## src/rtl/seq_pkg.sv

```systemverilog
// Shared definitions for the address sequencer: repeat FSM states and
// default timing constants.
package seq_pkg;

    localparam int unsigned TICK_DIV_DEF  = 32768;
    localparam int unsigned HIST_LEN_DEF  = 8;
    localparam int unsigned RPT_DELAY_DEF = 64;
    localparam int unsigned RPT_RATE_DEF  = 8;

    localparam int unsigned NUM_BTN = 3;
    localparam int unsigned BTN_INC = 0;
    localparam int unsigned BTN_DEC = 1;
    localparam int unsigned BTN_WR  = 2;

    typedef enum logic [1:0] {
        IDLE,
        STEP,
        WAIT_DELAY,
        REPEAT
    } rpt_state_t;

endpackage

```

## src/rtl/btn_debounce.sv

```systemverilog
// One active-low push button: two-flop synchroniser, tick-sampled history,
// debounced stable state and a one-cycle press event.
module btn_debounce
    import seq_pkg::*;
#(
    parameter int unsigned HIST_LEN = HIST_LEN_DEF
) (
    input  logic clk,
    input  logic rst,
    input  logic i_btn_n,
    input  logic i_tick,
    output logic o_held,
    output logic o_press
);

    localparam int unsigned      CW       = $clog2(HIST_LEN);
    localparam logic [CW-1:0]    REL_LAST = CW'(HIST_LEN - 1);

    logic [1:0]          r_sync;
    logic [HIST_LEN-1:0] r_hist;
    logic [CW-1:0]       r_rel_cnt;
    logic                r_armed;
    logic                r_stable;
    logic                r_press;
    logic [HIST_LEN-1:0] w_hist_next;

    assign w_hist_next = {r_hist[HIST_LEN-2:0], r_sync[1]};

    // Held means debounced-pressed and still physically down, so a release
    // cuts auto-repeat short without waiting for the release debounce.
    assign o_held  = r_stable & ~r_sync[1];
    assign o_press = r_press;

    // NOTE: every state register here uses <= so all flops sample the values
    // from before the edge, exactly like the hardware they describe.
    always_ff @(posedge clk or negedge rst) begin
        if (!rst) begin
            r_sync    <= 2'b11;
            r_hist    <= '1;
            r_rel_cnt <= '0;
            r_armed   <= 1'b0;
            r_stable  <= 1'b0;
            r_press   <= 1'b0;
        end else begin
            r_sync  <= {r_sync[0], i_btn_n};
            r_press <= 1'b0;
            if (i_tick) begin
                r_hist <= w_hist_next;
                // Arm only after HIST_LEN real released samples, so a button
                // held through reset cannot fire until released and re-pressed.
                if (!r_sync[1]) begin
                    r_rel_cnt <= '0;
                end else if (r_rel_cnt == REL_LAST) begin
                    r_armed <= 1'b1;
                end else begin
                    r_rel_cnt <= r_rel_cnt + 1'b1;
                end
                if (w_hist_next == '1) begin
                    r_stable <= 1'b0;
                end else if ((w_hist_next == '0) && r_armed && !r_stable) begin
                    r_stable <= 1'b1;
                    r_press  <= 1'b1;
                end
            end
        end
    end

endmodule

```

## src/rtl/addr_sequencer.sv

```systemverilog
// Button-driven 8-bit address sequencer with debounced inc/dec auto-repeat
// and a one-cycle write strobe carrying the DIP switch value.
module addr_sequencer
    import seq_pkg::*;
#(
    parameter int unsigned TICK_DIV  = TICK_DIV_DEF,
    parameter int unsigned HIST_LEN  = HIST_LEN_DEF,
    parameter int unsigned RPT_DELAY = RPT_DELAY_DEF,
    parameter int unsigned RPT_RATE  = RPT_RATE_DEF
) (
    input  logic       clk,
    input  logic       rst,
    input  logic       btn_inc,
    input  logic       btn_dec,
    input  logic       btn_wr,
    input  logic [7:0] dip,
    output logic [7:0] addr,
    output logic       write,
    output logic [7:0] wr_data
);

    localparam int unsigned    TCW        = (TICK_DIV > 2) ? $clog2(TICK_DIV) : 1;
    localparam logic [TCW-1:0] TICK_LAST  = TCW'(TICK_DIV - 1);
    localparam int unsigned    RPT_MAX    = (RPT_DELAY > RPT_RATE) ? RPT_DELAY : RPT_RATE;
    localparam int unsigned    RCW        = $clog2(RPT_MAX + 1);
    localparam logic [RCW-1:0] DELAY_LAST = RCW'(RPT_DELAY - 1);
    localparam logic [RCW-1:0] RATE_LAST  = RCW'(RPT_RATE - 1);

    logic [TCW-1:0]     r_tick_cnt;
    logic               w_tick;
    logic [NUM_BTN-1:0] w_btn_n;
    logic [NUM_BTN-1:0] w_held;
    logic [NUM_BTN-1:0] w_press;
    logic               w_unused_wr_held;

    rpt_state_t         r_state        [2];
    rpt_state_t         w_state_next   [2];
    logic [RCW-1:0]     r_rpt_cnt      [2];
    logic [RCW-1:0]     w_rpt_cnt_next [2];
    logic [1:0]         w_step;

    logic [7:0]         r_addr;
    logic               r_write;
    logic [7:0]         r_wr_data;

    assign w_tick           = (r_tick_cnt == TICK_LAST);
    assign w_btn_n          = {btn_wr, btn_dec, btn_inc};
    assign w_unused_wr_held = w_held[BTN_WR];

    always_ff @(posedge clk or negedge rst) begin
        if (!rst) begin
            r_tick_cnt <= '0;
        end else begin
            r_tick_cnt <= w_tick ? '0 : r_tick_cnt + 1'b1;
        end
    end

    for (genvar b = 0; b < NUM_BTN; b++) begin : g_btn
        btn_debounce #(
            .HIST_LEN (HIST_LEN)
        ) u_btn_debounce (
            .clk     (clk),
            .rst     (rst),
            .i_btn_n (w_btn_n[b]),
            .i_tick  (w_tick),
            .o_held  (w_held[b]),
            .o_press (w_press[b])
        );
    end

    always_ff @(posedge clk or negedge rst) begin
        if (!rst) begin
            for (int d = 0; d < 2; d++) begin
                r_state[d]   <= IDLE;
                r_rpt_cnt[d] <= '0;
            end
        end else begin
            for (int d = 0; d < 2; d++) begin
                r_state[d]   <= w_state_next[d];
                r_rpt_cnt[d] <= w_rpt_cnt_next[d];
            end
        end
    end

    // NOTE: each output of this block is given a default before the case so
    // no path leaves it unassigned, which would otherwise infer a latch.
    always_comb begin
        w_step = 2'b00;
        for (int d = 0; d < 2; d++) begin
            w_state_next[d]   = r_state[d];
            w_rpt_cnt_next[d] = r_rpt_cnt[d];
            case (r_state[d])
                IDLE: begin
                    if (w_press[d]) w_state_next[d] = STEP;
                end
                STEP: begin
                    w_step[d]         = 1'b1;
                    w_rpt_cnt_next[d] = '0;
                    w_state_next[d]   = w_held[d] ? WAIT_DELAY : IDLE;
                end
                WAIT_DELAY: begin
                    if (!w_held[d]) begin
                        w_state_next[d] = IDLE;
                    end else if (w_tick) begin
                        if (r_rpt_cnt[d] == DELAY_LAST) begin
                            w_state_next[d]   = REPEAT;
                            w_rpt_cnt_next[d] = '0;
                        end else begin
                            w_rpt_cnt_next[d] = r_rpt_cnt[d] + 1'b1;
                        end
                    end
                end
                REPEAT: begin
                    if (!w_held[d]) begin
                        w_state_next[d] = IDLE;
                    end else if (w_tick) begin
                        if (r_rpt_cnt[d] == RATE_LAST) begin
                            w_step[d]         = 1'b1;
                            w_rpt_cnt_next[d] = '0;
                        end else begin
                            w_rpt_cnt_next[d] = r_rpt_cnt[d] + 1'b1;
                        end
                    end
                end
                default: w_state_next[d] = IDLE;
            endcase
        end
    end

    // The strobe is registered from the press event, so any step landing in
    // the write cycle only reaches addr after it; writes see the old address.
    always_ff @(posedge clk or negedge rst) begin
        if (!rst) begin
            r_addr    <= 8'h00;
            r_write   <= 1'b0;
            r_wr_data <= 8'h00;
        end else begin
            r_write <= w_press[BTN_WR];
            if (w_press[BTN_WR]) r_wr_data <= dip;
            if (w_step == 2'b01) begin
                r_addr <= r_addr + 8'd1;
            end else if (w_step == 2'b10) begin
                r_addr <= r_addr - 8'd1;
            end
        end
    end

    assign addr    = r_addr;
    assign write   = r_write;
    assign wr_data = r_wr_data;

endmodule

```

## config.mk

```make
export PLATFORM = ihp-sg13g2
export DESIGN_NAME = addr_sequencer
export DESIGN_NICKNAME = d
export VERILOG_FILES = /design/src/rtl/seq_pkg.sv /design/src/rtl/btn_debounce.sv /design/src/rtl/addr_sequencer.sv
export SDC_FILE = /design/constraint.sdc
export NUM_CORES = 1
export LEC_CHECK = 0
export ABC_CLOCK_PERIOD_IN_PS = 1450
export BUFFER_PORTS_ARGS = -buffer_cell sg13g2_buf_2
export CAP_MARGIN = 20
export CORE_UTILIZATION = 40
export CTS_BUF_LIST = sg13g2_buf_4 sg13g2_buf_8
export CTS_CLUSTER_DIAMETER = 120
export CTS_CLUSTER_SIZE = 5
export DETAILED_ROUTE_END_ITERATION = 6
export REMOVE_ABC_BUFFERS = 1
export SYNTH_ARGS = -nofsm -noshare
export SYNTH_HDL_FRONTEND = slang
export SYNTH_SLANG_ARGS = --single-unit
```

## constraint.sdc

```tcl
create_clock -name clk -period 1.45 [get_ports clk]
set_clock_uncertainty 0.1 [all_clocks]
set_input_delay 0.2175 -clock clk [delete_from_list [all_inputs] [get_ports clk]]
set_output_delay 0.2175 -clock clk [all_outputs]
set_load 0.05 [all_outputs]
```

### Word-level counts from Yosys, hierarchy flattened

Cells that the tools add are included.

* bits in registers: 95
* input bits: 13
* output and inout bits: 17
* word-level logic and storage cells: 169

* $add $sub $neg: 8
* equal/unequal tests: 38
* muxes and demuxes: 60
* bitwise operators: 4
* reduce and logical (&&, ||, !) cells: 33

Operators by type and width (number)
* 7-bit two-way mux: 12
* 7-bit case mux with 3 select lines: 2
* 8-bit equality test, second input constant: 3
* 8-bit zero test: 3
* 2-bit two-way mux: 12
* 1-bit two-way mux: 21
* 3-bit two-way mux: 6
* 2-bit != test, second input constant: 9
* 8-bit two-way mux: 2
* 2-bit case mux with 4 select lines: 2
* 15-bit by 1-bit adder with 15-bit output, second input constant: 1
* 15-bit equality test, second input constant: 1
* 15-bit two-way mux: 1
* 7-bit by 1-bit adder with 7-bit output, second input constant: 2
* 7-bit by 3-bit equality test with 1-bit output, second input constant: 2
* 7-bit by 6-bit equality test with 1-bit output, second input constant: 2
* 2-bit by 1-bit != test with 1-bit output, second input constant: 6
* 3-bit != test, second input constant: 4
* 2-bit AND reduction: 6
* 2-bit equality test, second input constant: 5
* 5-bit AND reduction: 2
* 3-bit by 1-bit adder with 3-bit output, second input constant: 3
* 3-bit equality test, second input constant: 3
* 3-bit AND reduction: 3
* 12 further kinds: 30

### Longest topological paths before layout

Gate-level depths: netlist of run 1.

* depth in word-level cells: 8
* mapped depth: 9
* gate-level depth less buffers: 6

### Cells and area by module

Synthesis of run 1 repeated with hierarchy kept, for this count alone.

* cells, all modules: 405
* area, all modules: 8035.3 sq um

By module, submodules not included
* addr_sequencer: instances 1, cells an instance 255, area an instance 4666.1 sq um, seq. area each 2449.4 sq um
* btn_debounce: instances 3, cells an instance 50, area an instance 1123.0 sq um, seq. area each 734.8 sq um

### Least setup slack after synthesis of run 1

No wires, ideal clock.

* path kind: reg2reg
* start point: register r_tick_cnt[1]
* end point: register r_addr[2], in the netlist addr[2]
* library setup time: 133 ps
* arrival time: 1219 ps
* data required time: 1217 ps
* path slack: -3 ps
* stages on the path, launching flop included: 9
* path buffers: 2
* period minus slack after synthesis: 1453 ps
* cell sequence: dfrbpq_1 > nand4_1 > buf_4 > nor2_2 > nand3_1 > o21ai_1 > buf_4 > mux2_1 > xor2_1

* word-level cells in the longest chain between the ends: 6
* elaborated cells on any way between the ends: 11
* those cells by class: eq/ne: 3; mux: 7; reduce/logical: 1

Ends and longest elaborated chain
* from (decl): line addr_sequencer.sv:29 `logic [TCW-1:0] r_tick_cnt;`
* from (signal assigned): line addr_sequencer.sv:54 `r_tick_cnt <= w_tick ? '0 : r_tick_cnt + 1'b1;`
* 15-bit equality test *: line addr_sequencer.sv:46 `assign w_tick = (r_tick_cnt == TICK_LAST);`
* 1-bit two-way mux: line addr_sequencer.sv:116 `end else if (w_tick) begin`
* 1-bit two-way mux: line addr_sequencer.sv:114 `if (!w_held[d]) begin`
* 1-bit case mux with 2 select lines: line addr_sequencer.sv:92 `case (r_state[d])`
* 2-bit by 1-bit equality test with 1-bit output or 2-bit equality test (tied branches): line addr_sequencer.sv:140, addr_sequencer.sv:142
* 8-bit two-way mux or 2-bit nonzero test (tied branches)
* to (signal assigned): line addr_sequencer.sv:141 `r_addr <= r_addr + 8'd1;`
* to (signal assigned): line addr_sequencer.sv:143 `r_addr <= r_addr - 8'd1;`
* to (decl): line addr_sequencer.sv:42 `logic [7:0] r_addr;`

Every way passes the cells marked *; elsewhere a longest branch is shown, timed or not.
A chain may end at the register's enable or synchronous reset.

### Worst setup path in the final report of run 1

* start point: register r_tick_cnt[5]
* end point: register r_addr[2], in the netlist addr[2]

Same word-level chain as after synthesis.

==> results of run 1 <==
==> registers in the layout, indices dropped and copies added, names as in the netlist <==
name	cells
g_btn.u_btn_debounce.r_armed	3
g_btn.u_btn_debounce.r_stable	3
g_btn.u_btn_debounce.r_rel_cnt	9
r_tick_cnt	15
write	1
r_state	4
addr	8
r_rpt_cnt	14
g_btn.u_btn_debounce.r_hist	21
g_btn.u_btn_debounce.o_press	3
wr_data	8
g_btn.u_btn_debounce.r_sync	6
==> critical path: stages (launching register included) <==
cell      delay (ns)
dfrbpq_2        0.20
nand4_1         0.15
nor2_2          0.10
buf_1           0.09
nand3_1         0.08
buf_4           0.10
o21ai_1         0.14
buf_8           0.13
mux2_1          0.17
xor2_1          0.10
==> Yosys cell counts, types with 3 or more instances <==
cell | instances | area [um2]
nand2_1 | 24 | 174
nand3_1 | 28 | 254
o21ai_1 | 18 | 163
and2_1 | 8 | 72.6
nor2_1 | 20 | 145
inv_1 | 17 | 92.5
mux2_1 | 35 | 635
or2_1 | 3 | 27.2
nor3_1 | 11 | 99.8
dfrbpq_1 | 95 | 4650
a21o_1 | 12 | 152
nand4_1 | 18 | 196
nand2b_1 | 10 | 90.7
and3_1 | 8 | 102
a21oi_1 | 22 | 200
or4_1 | 3 | 43.5
xor2_1 | 8 | 116
xnor2_1 | 17 | 247
nor4_1 | 12 | 131
buf_1 | 7 | 50.8
==> logic make-up after synthesis <==
kind of cell           after synthesis
XOR/XNOR                            25
multiplexers                        35
flip-flops                          95
AND/OR/NAND/NOR                    157
buffers and inverters               31
AO/OA/AOI/OAI                       53
==> per-layer routing <==
| metal | vias to the layer above | part of all wire (%) |
|---|---|---|
| Metal5 | - | 0.12 |
| Metal4 | 3 | 2.1 |
| Metal3 | 63 | 41 |
| Metal2 | 1509 | 57 |
| Metal1 | 1753 | - |
==> through the flow <==
| stage | util (%) | worst slack (ns) | cell area [um2] | setup TNS (ns) |
|---|---|---|---|---|
| 3_5_place_dp | 45.6 | -0.0573 | 8690 | -0.769 |
| 2_1_floorplan | - | -0.405 | 7770 | -7.54 |
| 3_3_place_gp | 45.6 | -0.0484 | 8690 | -0.228 |
| 6_report | 49.6 | -0.0213 | 9450 | -0.123 |
| 5_1_grt | 49.6 | -0.0978 | 9450 | -2.33 |
| 4_1_cts | 48.4 | -0.0176 | 9230 | -0.0454 |
==> layout make-up <==
class / instances / area, um2
sequential: 95 / 4660
multi-input combinational: 270 / 3060
clock inverter: 1 / 5.44
fill: 1059 / 9620
timing repair buffer: 132 / 1230
clock buffer: 17 / 401
inverter: 17 / 92.5
==> path summary, 6_finish.rpt <==
kind / to / slack, ns / from
max: addr[2]$_DFFE_PN0P_ / -0.02 / r_tick_cnt[5]$_DFF_PN0_
min: wr_data[2]$_DFFE_PN0P_ / 0.08 / dip[2]
max reg2reg: addr[2]$_DFFE_PN0P_ / -0.02 / r_tick_cnt[5]$_DFF_PN0_
min reg2reg: g_btn[2].u_btn_debounce.r_sync[1]$_DFF_PN1_ / 0.09 / g_btn[2].u_btn_debounce.r_sync[0]$_DFF_PN1_
max in group asynchronous: g_btn[0].u_btn_debounce.r_hist[1]$_DFFE_PN1P_ / 0.71 / rst
min in group asynchronous: g_btn[2].u_btn_debounce.r_hist[2]$_DFFE_PN1P_ / 0.25 / rst
==> power groups by stage <==
| stage | combinational [mW] | clock (mW) | sequential, mW |
|---|---|---|---|
| 2_1_floorplan | 0.00351 | 0 | 3.57 |
| 3_3_place_gp | 0.0659 | 0 | 3.57 |
| 3_5_place_dp | 0.0672 | 0 | 3.57 |
| 4_1_cts | 0.0724 | 1.51 | 3.54 |
| 5_1_grt | 0.0791 | 1.61 | 3.54 |
| 6_report | 0.0711 | 1.48 | 3.54 |
==> what timing repair did <==
action / 4_1_cts / 5_1_grt
setup buffers: 11 / 11
hold buffers: 3 / 0
endpoints found under the setup margin: 29 / 52
endpoints found under the hold margin: 3 / 0
gates resized for setup: 3 / 17
pin swaps: 10 / 14
==> impl_metrics.tcl, run 1 <==
set metrics [dict create \
    slew_headroom_pct 90.9 \
    grt_remaining_overflow 0 \
    drt_wl_total_um 12900 \
    syn-cell-area_um2 7930 \
    ir_drop_uv 7500 \
    fmax_mhz 680 \
    metal2_length_um 7290 \
    nets 546 \
    p_leak_nw 659 \
    synth_compound_area_share_pct 6.63 \
    holdPathStages 2 \
    cts_root_buf "buf_8" \
    clk_path_buf_depth 2 \
    first_iter_violations 176 \
    dr_wl_metal3_um 5300 \
    drt-vias-per-instance 6.26 \
    syn-mean-instance-area_um2 20.0 \
    wire_per_inst_um 24.2 \
    fp.dieH_um 176 \
    n_tap_cell 0 \
    grt_max_degree 17 \
    clk_pin_slew_ns 0.03 \
    ys.flop_type "dfrbpq_1" \
    fp.dieArea_um2 30900 \
    status "finished with violations" \
    clock-sinks 95 \
    cp-end-kind "flip-flop" \
    pwr-share-clk_pct 29.1 \
    power_density_nw_per_um2 538 \
    tightest_slew_ns 0.229 \
    synth-simple-area-share_pct 18.9 \
    gp_congestion 0.478 \
    grt_pass1_vias 3408 \
    layout_common_cells "dfrbpq_1, buf_1, buf_2" \
    area_growth_pct 19.2 \
    failed_checks "max-fanout violations, negative setup slack" \
    grt_usage_pct 5.82 \
    seq_power_share_pct 69.5 \
    layout_commonest_cell "dfrbpq_1" \
    min_period_ns 1.47 \
    drive_above_1_share_pct 15.4 \
    grtUsagemetal3_pct 8.67 \
    start_util_pct 41.6 \
    ant_nets 0 \
    worstHoldPathType "in2reg" \
    die_w_um 176 \
    rsz0062_at_grt "true" \
    antenna_found_initial 0 \
    ys_seq_elements 95 \
    grt_pass1_wl_um 20900 \
    ys_types 32 \
    finalHoldViolations 0 \
    hold-worst-slack_ns 0.0781 \
    cts_tree "done" \
    p_int_mw 4.42 \
    maxCapViolations 0 \
    worstSetupPathType "reg2reg" \
    power_switching_mw 0.670 \
    drc_errors 0 \
    n_antenna_cell 0 \
    drv_fanout 1 \
    cts_buffers 17 \
    wl_metal4_um 275 \
    htree_levels 4 \
    rows 36 \
    synth_cells 396 \
    min_period_over_period_pct 101 \
    placed_cells 489 \
    synth_seq_area_share_pct 58.7 \
    comb_power_share_pct 1.4 \
    synth_comb_area_leader "simple AND/OR/NAND/NOR gates" \
    synth_xor_area_share_pct 4.58 \
    grt-busiest-layer "Metal2" \
    ff2ff_path_depth 9 \
    place_hpwl_um 9280 \
    ys_warn_count 1 \
    cp_max_fo 8 \
    power_mw 5.09 \
    final_cells 532 \
    cp_data_required_time_ns 1.45 \
    ios 30 \
    finalSetupViolCount 9 \
    synth_mux_area_share_pct 8.01 \
    num_vias 3328 \
    fin_ws_ns -0.0213 \
    grtUsagemetal4_pct 0.0584 \
    clock_latency_ns 0.23 \
    start_kind "flip-flop" \
    arrival_ns 1.47 \
    drv_slew 0 \
    use_metal2_pct 15.3 \
    switching_share_pct 13.2 \
    core_um2 19100 \
    portBuffers 29 \
    dr.pass1.iters 4 \
]
Power figures use the tool's default switching activity.
==> inputs of run 2 (changes only) <==
--- a/config.mk
+++ b/config.mk
@@ -16,4 +16,5 @@
 export REMOVE_ABC_BUFFERS = 1
 export SYNTH_ARGS = -nofsm -noshare
 export SYNTH_HDL_FRONTEND = slang
+export SYNTH_HIERARCHICAL = 1
 export SYNTH_SLANG_ARGS = --single-unit
==> run 2 against run 1 <==
The run ends with max-fanout violations unresolved. First-iteration DRC count grew 5.1%. Synthesized area grew 1.2%. Wire length fell by 9.0%. Sequential cell count did not move. Worst setup slack better by 0.054 ns. Sequential share of layout area grew 0.72 points. Total power down 0.30%. Largest power group unchanged. Highest routed layer is now Metal4.
==> impl_metrics.tcl, run 2 <==
set metrics [dict create \
    htree_levels 4 \
    die_w_um 177 \
    first_iter_violations 185 \
    syn-mean-instance-area_um2 19.9 \
    clock_latency_ns 0.23 \
    drv_fanout 1 \
    rows 37 \
    dr.pass1.iters 4 \
    cts_buffers 17 \
    finalHoldViolations 0 \
    fin_ws_ns 0.0329 \
    fp.dieArea_um2 31200 \
    drt_wl_total_um 11700 \
    num_vias 3281 \
    min_period_ns 1.42 \
    grt_usage_pct 5.29 \
    arrival_ns 1.43 \
    cp-end-kind "flip-flop" \
    ant_nets 0 \
    critical_path.endpoint "r_rpt_cnt[3]$_DFFE_PN0P_" \
    fin_util_pct 47.2 \
    gp_congestion 0.443 \
    clock-sinks 95 \
    nets 527 \
    rsz0062_at_grt "true" \
    wire_per_inst_um 22.8 \
    fmax_mhz 706 \
    place_ws_ns -0.0177 \
    drt-vias-per-instance 6.40 \
    antenna_found_initial 0 \
    start_kind "flip-flop" \
    start_util_pct 40.7 \
    synth_cells 404 \
    cp_max_fo 7 \
    timing.rr.start "r_tick_cnt[2]$_DFF_PN0_" \
    worstSetupPathType "reg2reg" \
    max_flop_register "g_btn.u_btn_debounce/r_hist" \
    area_growth_pct 15.9 \
    power_density_nw_per_um2 545 \
    ys_warn_count 6 \
    fp.dieH_um 177 \
    ios 30 \
    ir_drop_uv 21100 \
    drive_above_1_share_pct 15.8 \
    reg2reg_to "r_rpt_cnt[3]$_DFFE_PN0P_" \
    failed_checks "max-fanout violations" \
    finalSetupViolCount 0 \
    drc_errors 0 \
    largestRegisters "g_btn.u_btn_debounce/r_hist: 21 flops, r_tick_cnt: 15 flops, r_rpt_cnt: 14 flops" \
    grt_pass1_wl_um 19400 \
    slew_headroom_pct 84.6 \
    grt_pass1_vias 3270 \
    p_leak_nw 707 \
    worstHoldPathType "in2reg" \
    reg2reg_slack_ns 0.03 \
    cts_root_buf "buf_8" \
    crit_start "r_tick_cnt[2]$_DFF_PN0_" \
    clk_path_buf_depth 2 \
    cts_tree "done" \
    core_um2 19700 \
    n_tap_cell 0 \
    maxCapViolations 0 \
    syn-cell-area_um2 8030 \
    drv_slew 0 \
    place_hpwl_um 8490 \
    min_period_over_period_pct 97.7 \
    largest_reg_flops 21 \
    layout_commonest_cell "dfrbpq_1" \
    grt_remaining_overflow 0 \
    cp_data_required_time_ns 1.47 \
    n_antenna_cell 0 \
    status "finished with violations" \
    portBuffers 29 \
    layout_common_cells "dfrbpq_1, buf_1, buf_2" \
    clk_pin_slew_ns 0.03 \
    grt_max_degree 17 \
    tightest_slew_ns 0.386 \
    ff2ff_path_depth 8 \
]
==> run 2: cell types whose count changed in the layout (fill, tap and decap cells not counted), sizes merged, moves of 4 or more <==
cell,change
a21o,-8
a21oi,+5
a22oi,+18
and2,+5
and3,-4
buf,-28
inv,+7
nand3b,+6
nor2,-13
nor3,-8
==> run 2: layer usage <==
| layer | vias to the layer above | routed length (um) | share of wire [%] | track usage [%] |
|---|---|---|---|---|
| Metal1 | 1747 | - | - | - |
| Metal2 | 1486 | 6740 | 58 | 13.9 |
| Metal3 | 48 | 4770 | 41 | 7.96 |
| Metal4 | 0 | 204 | 1.7 | 0 |
| Metal5 | - | 0 | 0 | 0 |
==> run 2: area by class of cell <==
class / count / area [um2]
Fill cell: 1126 / 10400
Clock inverter: 1 / 5.44
Multi-Input combinational cell: 272 / 3080
Sequential cell: 95 / 4660
Timing Repair Buffer: 104 / 1030
Clock buffer: 17 / 401
Inverter: 24 / 131
==> run 2: power by group <==
| part | internal, mW | switching (mW) | total (mW) |
|---|---|---|---|
| sequential | 3.54 | 0.00291 | 3.54 |
| combinational | 0.0266 | 0.0442 | 0.0709 |
| clock | 0.855 | 0.607 | 1.46 |
| total | 4.42 | 0.654 | 5.07 |
==> run 2: worst min-delay path by stage <==
stage / slack, ns / end / cells after the start / startpoint
after floorplan: 0.08 / g_btn[0].u_btn_debounce/r_sync[1]$_DFF_PN1_ / 0 / g_btn[0].u_btn_debounce/r_sync[0]$_DFF_PN1_
after global placement: 0.09 / g_btn[1].u_btn_debounce/r_sync[1]$_DFF_PN1_ / 0 / g_btn[1].u_btn_debounce/r_sync[0]$_DFF_PN1_
after detailed placement: 0.08 / g_btn[2].u_btn_debounce/r_sync[1]$_DFF_PN1_ / 0 / g_btn[2].u_btn_debounce/r_sync[0]$_DFF_PN1_
after CTS: 0.06 / wr_data[5]$_DFFE_PN0P_ / 2 / dip[5]
after global routing: 0.05 / wr_data[5]$_DFFE_PN0P_ / 2 / dip[5]
final: 0.08 / wr_data[5]$_DFFE_PN0P_ / 2 / dip[5]
==> run 2: worst max-delay path, cell delays in order (launching register included) <==
cell and delay [ns]:
dfrbpq_2 0.19, nand4_1 0.18, nor4_2 0.17, buf_2 0.13, buf_8 0.10, buf_8 0.07
nand3_1 0.12, a21o_1 0.14, a21o_1 0.11
==> run 2: repair_timing <==
action,4_1_cts,5_1_grt
resized for setup,4,28
cloned,0,0
endpoints found under the setup margin,7,49
setup buffers,0,11
pin swaps,2,21
hold buffers,3,0
endpoints found under the hold margin,3,0
==> run 2: stage by stage <==
step | hold slack [ns] | instances | cell area, um2 | setup TNS, ns | total power, mW
2_1_floorplan | 0.0836 | 391 | 7850 | -91.57 | 3.58
3_3_place_gp | 0.0852 | 481 | 8600 | 0 | 3.64
3_5_place_dp | 0.0842 | 481 | 8600 | -0.0500 | 3.64
4_1_cts | 0.0634 | 502 | 9070 | 0 | 5.12
5_1_grt | 0.0506 | 513 | 9310 | -0.0476 | 5.22
6_report | 0.0774 | 513 | 9310 | 0 | 5.07
==> inputs of run 3 (changes only) <==
--- a/config.mk
+++ b/config.mk
@@ -5,6 +5,7 @@
 export SDC_FILE = /design/constraint.sdc
 export NUM_CORES = 1
 export LEC_CHECK = 0
+export ABC_AREA = 1
 export ABC_CLOCK_PERIOD_IN_PS = 1450
 export BUFFER_PORTS_ARGS = -buffer_cell sg13g2_buf_2
 export CAP_MARGIN = 20
==> run 3 against run 2 <==
The run ends with max-fanout violations, negative setup slack unresolved. Final cell count is 36% higher. Wire length is 15% higher. Sequential power hardly changed. First-iteration DRC count is 0.54% lower. Synthesized cell count is 21% higher. Core utilization is 7.7 points higher. Die area is 0.43% higher. Fmax is 35% lower. Register-to-register slack worse by 0.76 ns. Critical path depth is 11 higher.
==> impl_metrics.tcl, run 3 <==
set metrics [dict create \
    cp_max_fo 6 \
    reg2reg_to "addr[7]$_DFFE_PN0P_" \
    reg2reg_slack_ns -0.72 \
    grt_remaining_overflow 0 \
    largestRegisters "g_btn.u_btn_debounce/r_hist: 21 flops, r_tick_cnt: 15 flops, r_rpt_cnt: 14 flops" \
    min_period_ns 2.17 \
    syn-cell-area_um2 8070 \
    cp-end-kind "flip-flop" \
    power_density_nw_per_um2 469 \
    maxCapViolations 0 \
    rows 37 \
    ant_nets 0 \
    largest_reg_flops 21 \
    n_antenna_cell 0 \
    finalHoldViolations 0 \
    metal2_length_um 8320 \
    ir_drop_uv 4660 \
    ios 30 \
    timing.rr.start "r_tick_cnt[1]$_DFF_PN0_" \
    ys_warn_count 6 \
    die_w_um 177 \
    worstSetupPathType "reg2reg" \
    area_growth_pct 34.5 \
    start_kind "flip-flop" \
    tightest_slew_ns 0.241 \
    holdPathStages 2 \
    clk_pin_slew_ns 0.03 \
    status "finished with violations" \
    antenna_found_initial 0 \
    critPathSlowestCell "dfrbpq_2" \
    fin_ws_ns -0.724 \
    first_iter_violations 184 \
    syn-mean-instance-area_um2 16.5 \
    cts_buffers 17 \
    gp_congestion 0.448 \
    failed_checks "max-fanout violations, negative setup slack" \
    p_leak_nw 636 \
    fp.dieH_um 177 \
    worstPathCellList "nand2_2 > nor3_2 > nand4_1 > nor3_2 > nand4_1 > nor3_2 > nand3_1 > nand2_2 > nand2_2 > nand2_2 > buf_2 > buf_8 > xnor2_1 > nand2_2 > nand2_2 > nand4_1 > nand2_1 > nand2_1 > nand2_1" \
    hold-worst-slack_ns 0.0793 \
    cts_tree "done" \
    nets 712 \
    wl_metal4_um 223 \
    drv_slew 0 \
    dr_wl_metal3_um 4910 \
    drc_errors 0 \
    worstHoldPathType "in2reg" \
    clock-sinks 95 \
    arrival_ns 2.19 \
    slew_headroom_pct 90.4 \
    crit_top_cell "nand2_2" \
    min_period_over_period_pct 150 \
    grt_pass1_wl_um 22600 \
    grt_pass1_vias 3911 \
    num_vias 3792 \
    finalSetupViolCount 64 \
    htree_levels 4 \
    portBuffers 29 \
    max_flop_register "g_btn.u_btn_debounce/r_hist" \
    drive_above_1_share_pct 24.6 \
    clock_latency_ns 0.23 \
    crit_start "r_tick_cnt[1]$_DFF_PN0_" \
    dr.pass1.iters 4 \
    place_hpwl_um 9610 \
    synth_cells 489 \
    holdPathEnd "wr_data[3]$_DFFE_PN0P_" \
    cts_root_buf "buf_8" \
    clk_path_buf_depth 2 \
    drt-vias-per-instance 5.43 \
    nFillCells 1070 \
    grt_max_degree 17 \
    ff2ff_path_depth 19 \
    fmax_mhz 460 \
    drv_fanout 1 \
    drt_wl_total_um 13500 \
    wire_per_inst_um 19.3 \
    rsz0062_at_grt "true" \
    cp_data_required_time_ns 1.46 \
    start_util_pct 40.8 \
    slowest_delay_ns 0.19 \
    fp.dieArea_um2 31300 \
    grt_usage_pct 6.10 \
    hold_start "dip[3]" \
    core_um2 19800 \
    layout_common_cells "buf_1, dfrbpq_1, inv_1" \
    layout_commonest_cell "buf_1" \
    n_tap_cell 0 \
    place_ws_ns -0.699 \
]
run 3: timing repair:
item | CTS | global route
gates resized for setup | 20 | 113
setup buffers | 41 | 29
endpoints found under the setup margin | 63 | 69
pin swaps | 3 | 27
hold buffers | 3 | 0
hold endpoints to repair | 3 | 0
run 3: metal layers:
layer / vias up / track usage (%) / part of all wire, %
Metal5: - / 0 / 0
Metal4: 0 / 0.0144 / 1.7
Metal3: 57 / 8.40 / 36
Metal2: 1638 / 16.9 / 62
Metal1: 2097 / - / -
run 3: power by group:
part | total [mW] | internal, mW | switching (mW)
clock | 1.47 | 0.855 | 0.616
combinational | 0.0754 | 0.0290 | 0.0463
sequential | 3.54 | 3.54 | 0.00276
total | 5.09 | 4.42 | 0.665
run 3: worst max-delay path by stage:
stage	to	slack, ns	cells past startpoint
2_1_floorplan	r_rpt_cnt[8]$_DFFE_PN0P_	-1.17	14
6_report	addr[7]$_DFFE_PN0P_	-0.72	19
4_1_cts	addr[7]$_DFFE_PN0P_	-0.66	19
3_3_place_gp	addr[7]$_DFFE_PN0P_	-0.61	20
5_1_grt	addr[7]$_DFFE_PN0P_	-0.90	19
3_5_place_dp	addr[5]$_DFFE_PN0P_	-0.70	19
run 3: stage by stage:
stage	instance area (um2)	cells	power [mW]	util, %	setup TNS [ns]
6_report	10900	698	5.09	54.8	-23.68
5_1_grt	10900	698	5.23	54.8	-32.78
4_1_cts	10100	706	5.12	51.0	-24.65
2_1_floorplan	7940	481	3.58	-	-51.97
3_5_place_dp	9340	654	3.64	47.2	-25.22
3_3_place_gp	9340	654	3.64	47.2	-21.72
run 3: cell type report:
class / count / area, um2 / share of cell area, %
clock buffer: 17 / 401 / 3.69
clock inverter: 1 / 5.44 / 0.0502
inverter: 75 / 472 / 4.35
multi-input combinational: 311 / 3140 / 28.9
sequential: 95 / 4660 / 42.9
timing repair buffer: 199 / 2180 / 20.1
run 3: worst max-delay path: cells and delay by family, from the launching register on:
kind	cells	cell delay, ns
flip-flops	1	0.19
AND/OR/NAND/NOR	16	1.49
buffers and inverters	2	0.17
XOR/XNOR	1	0.12
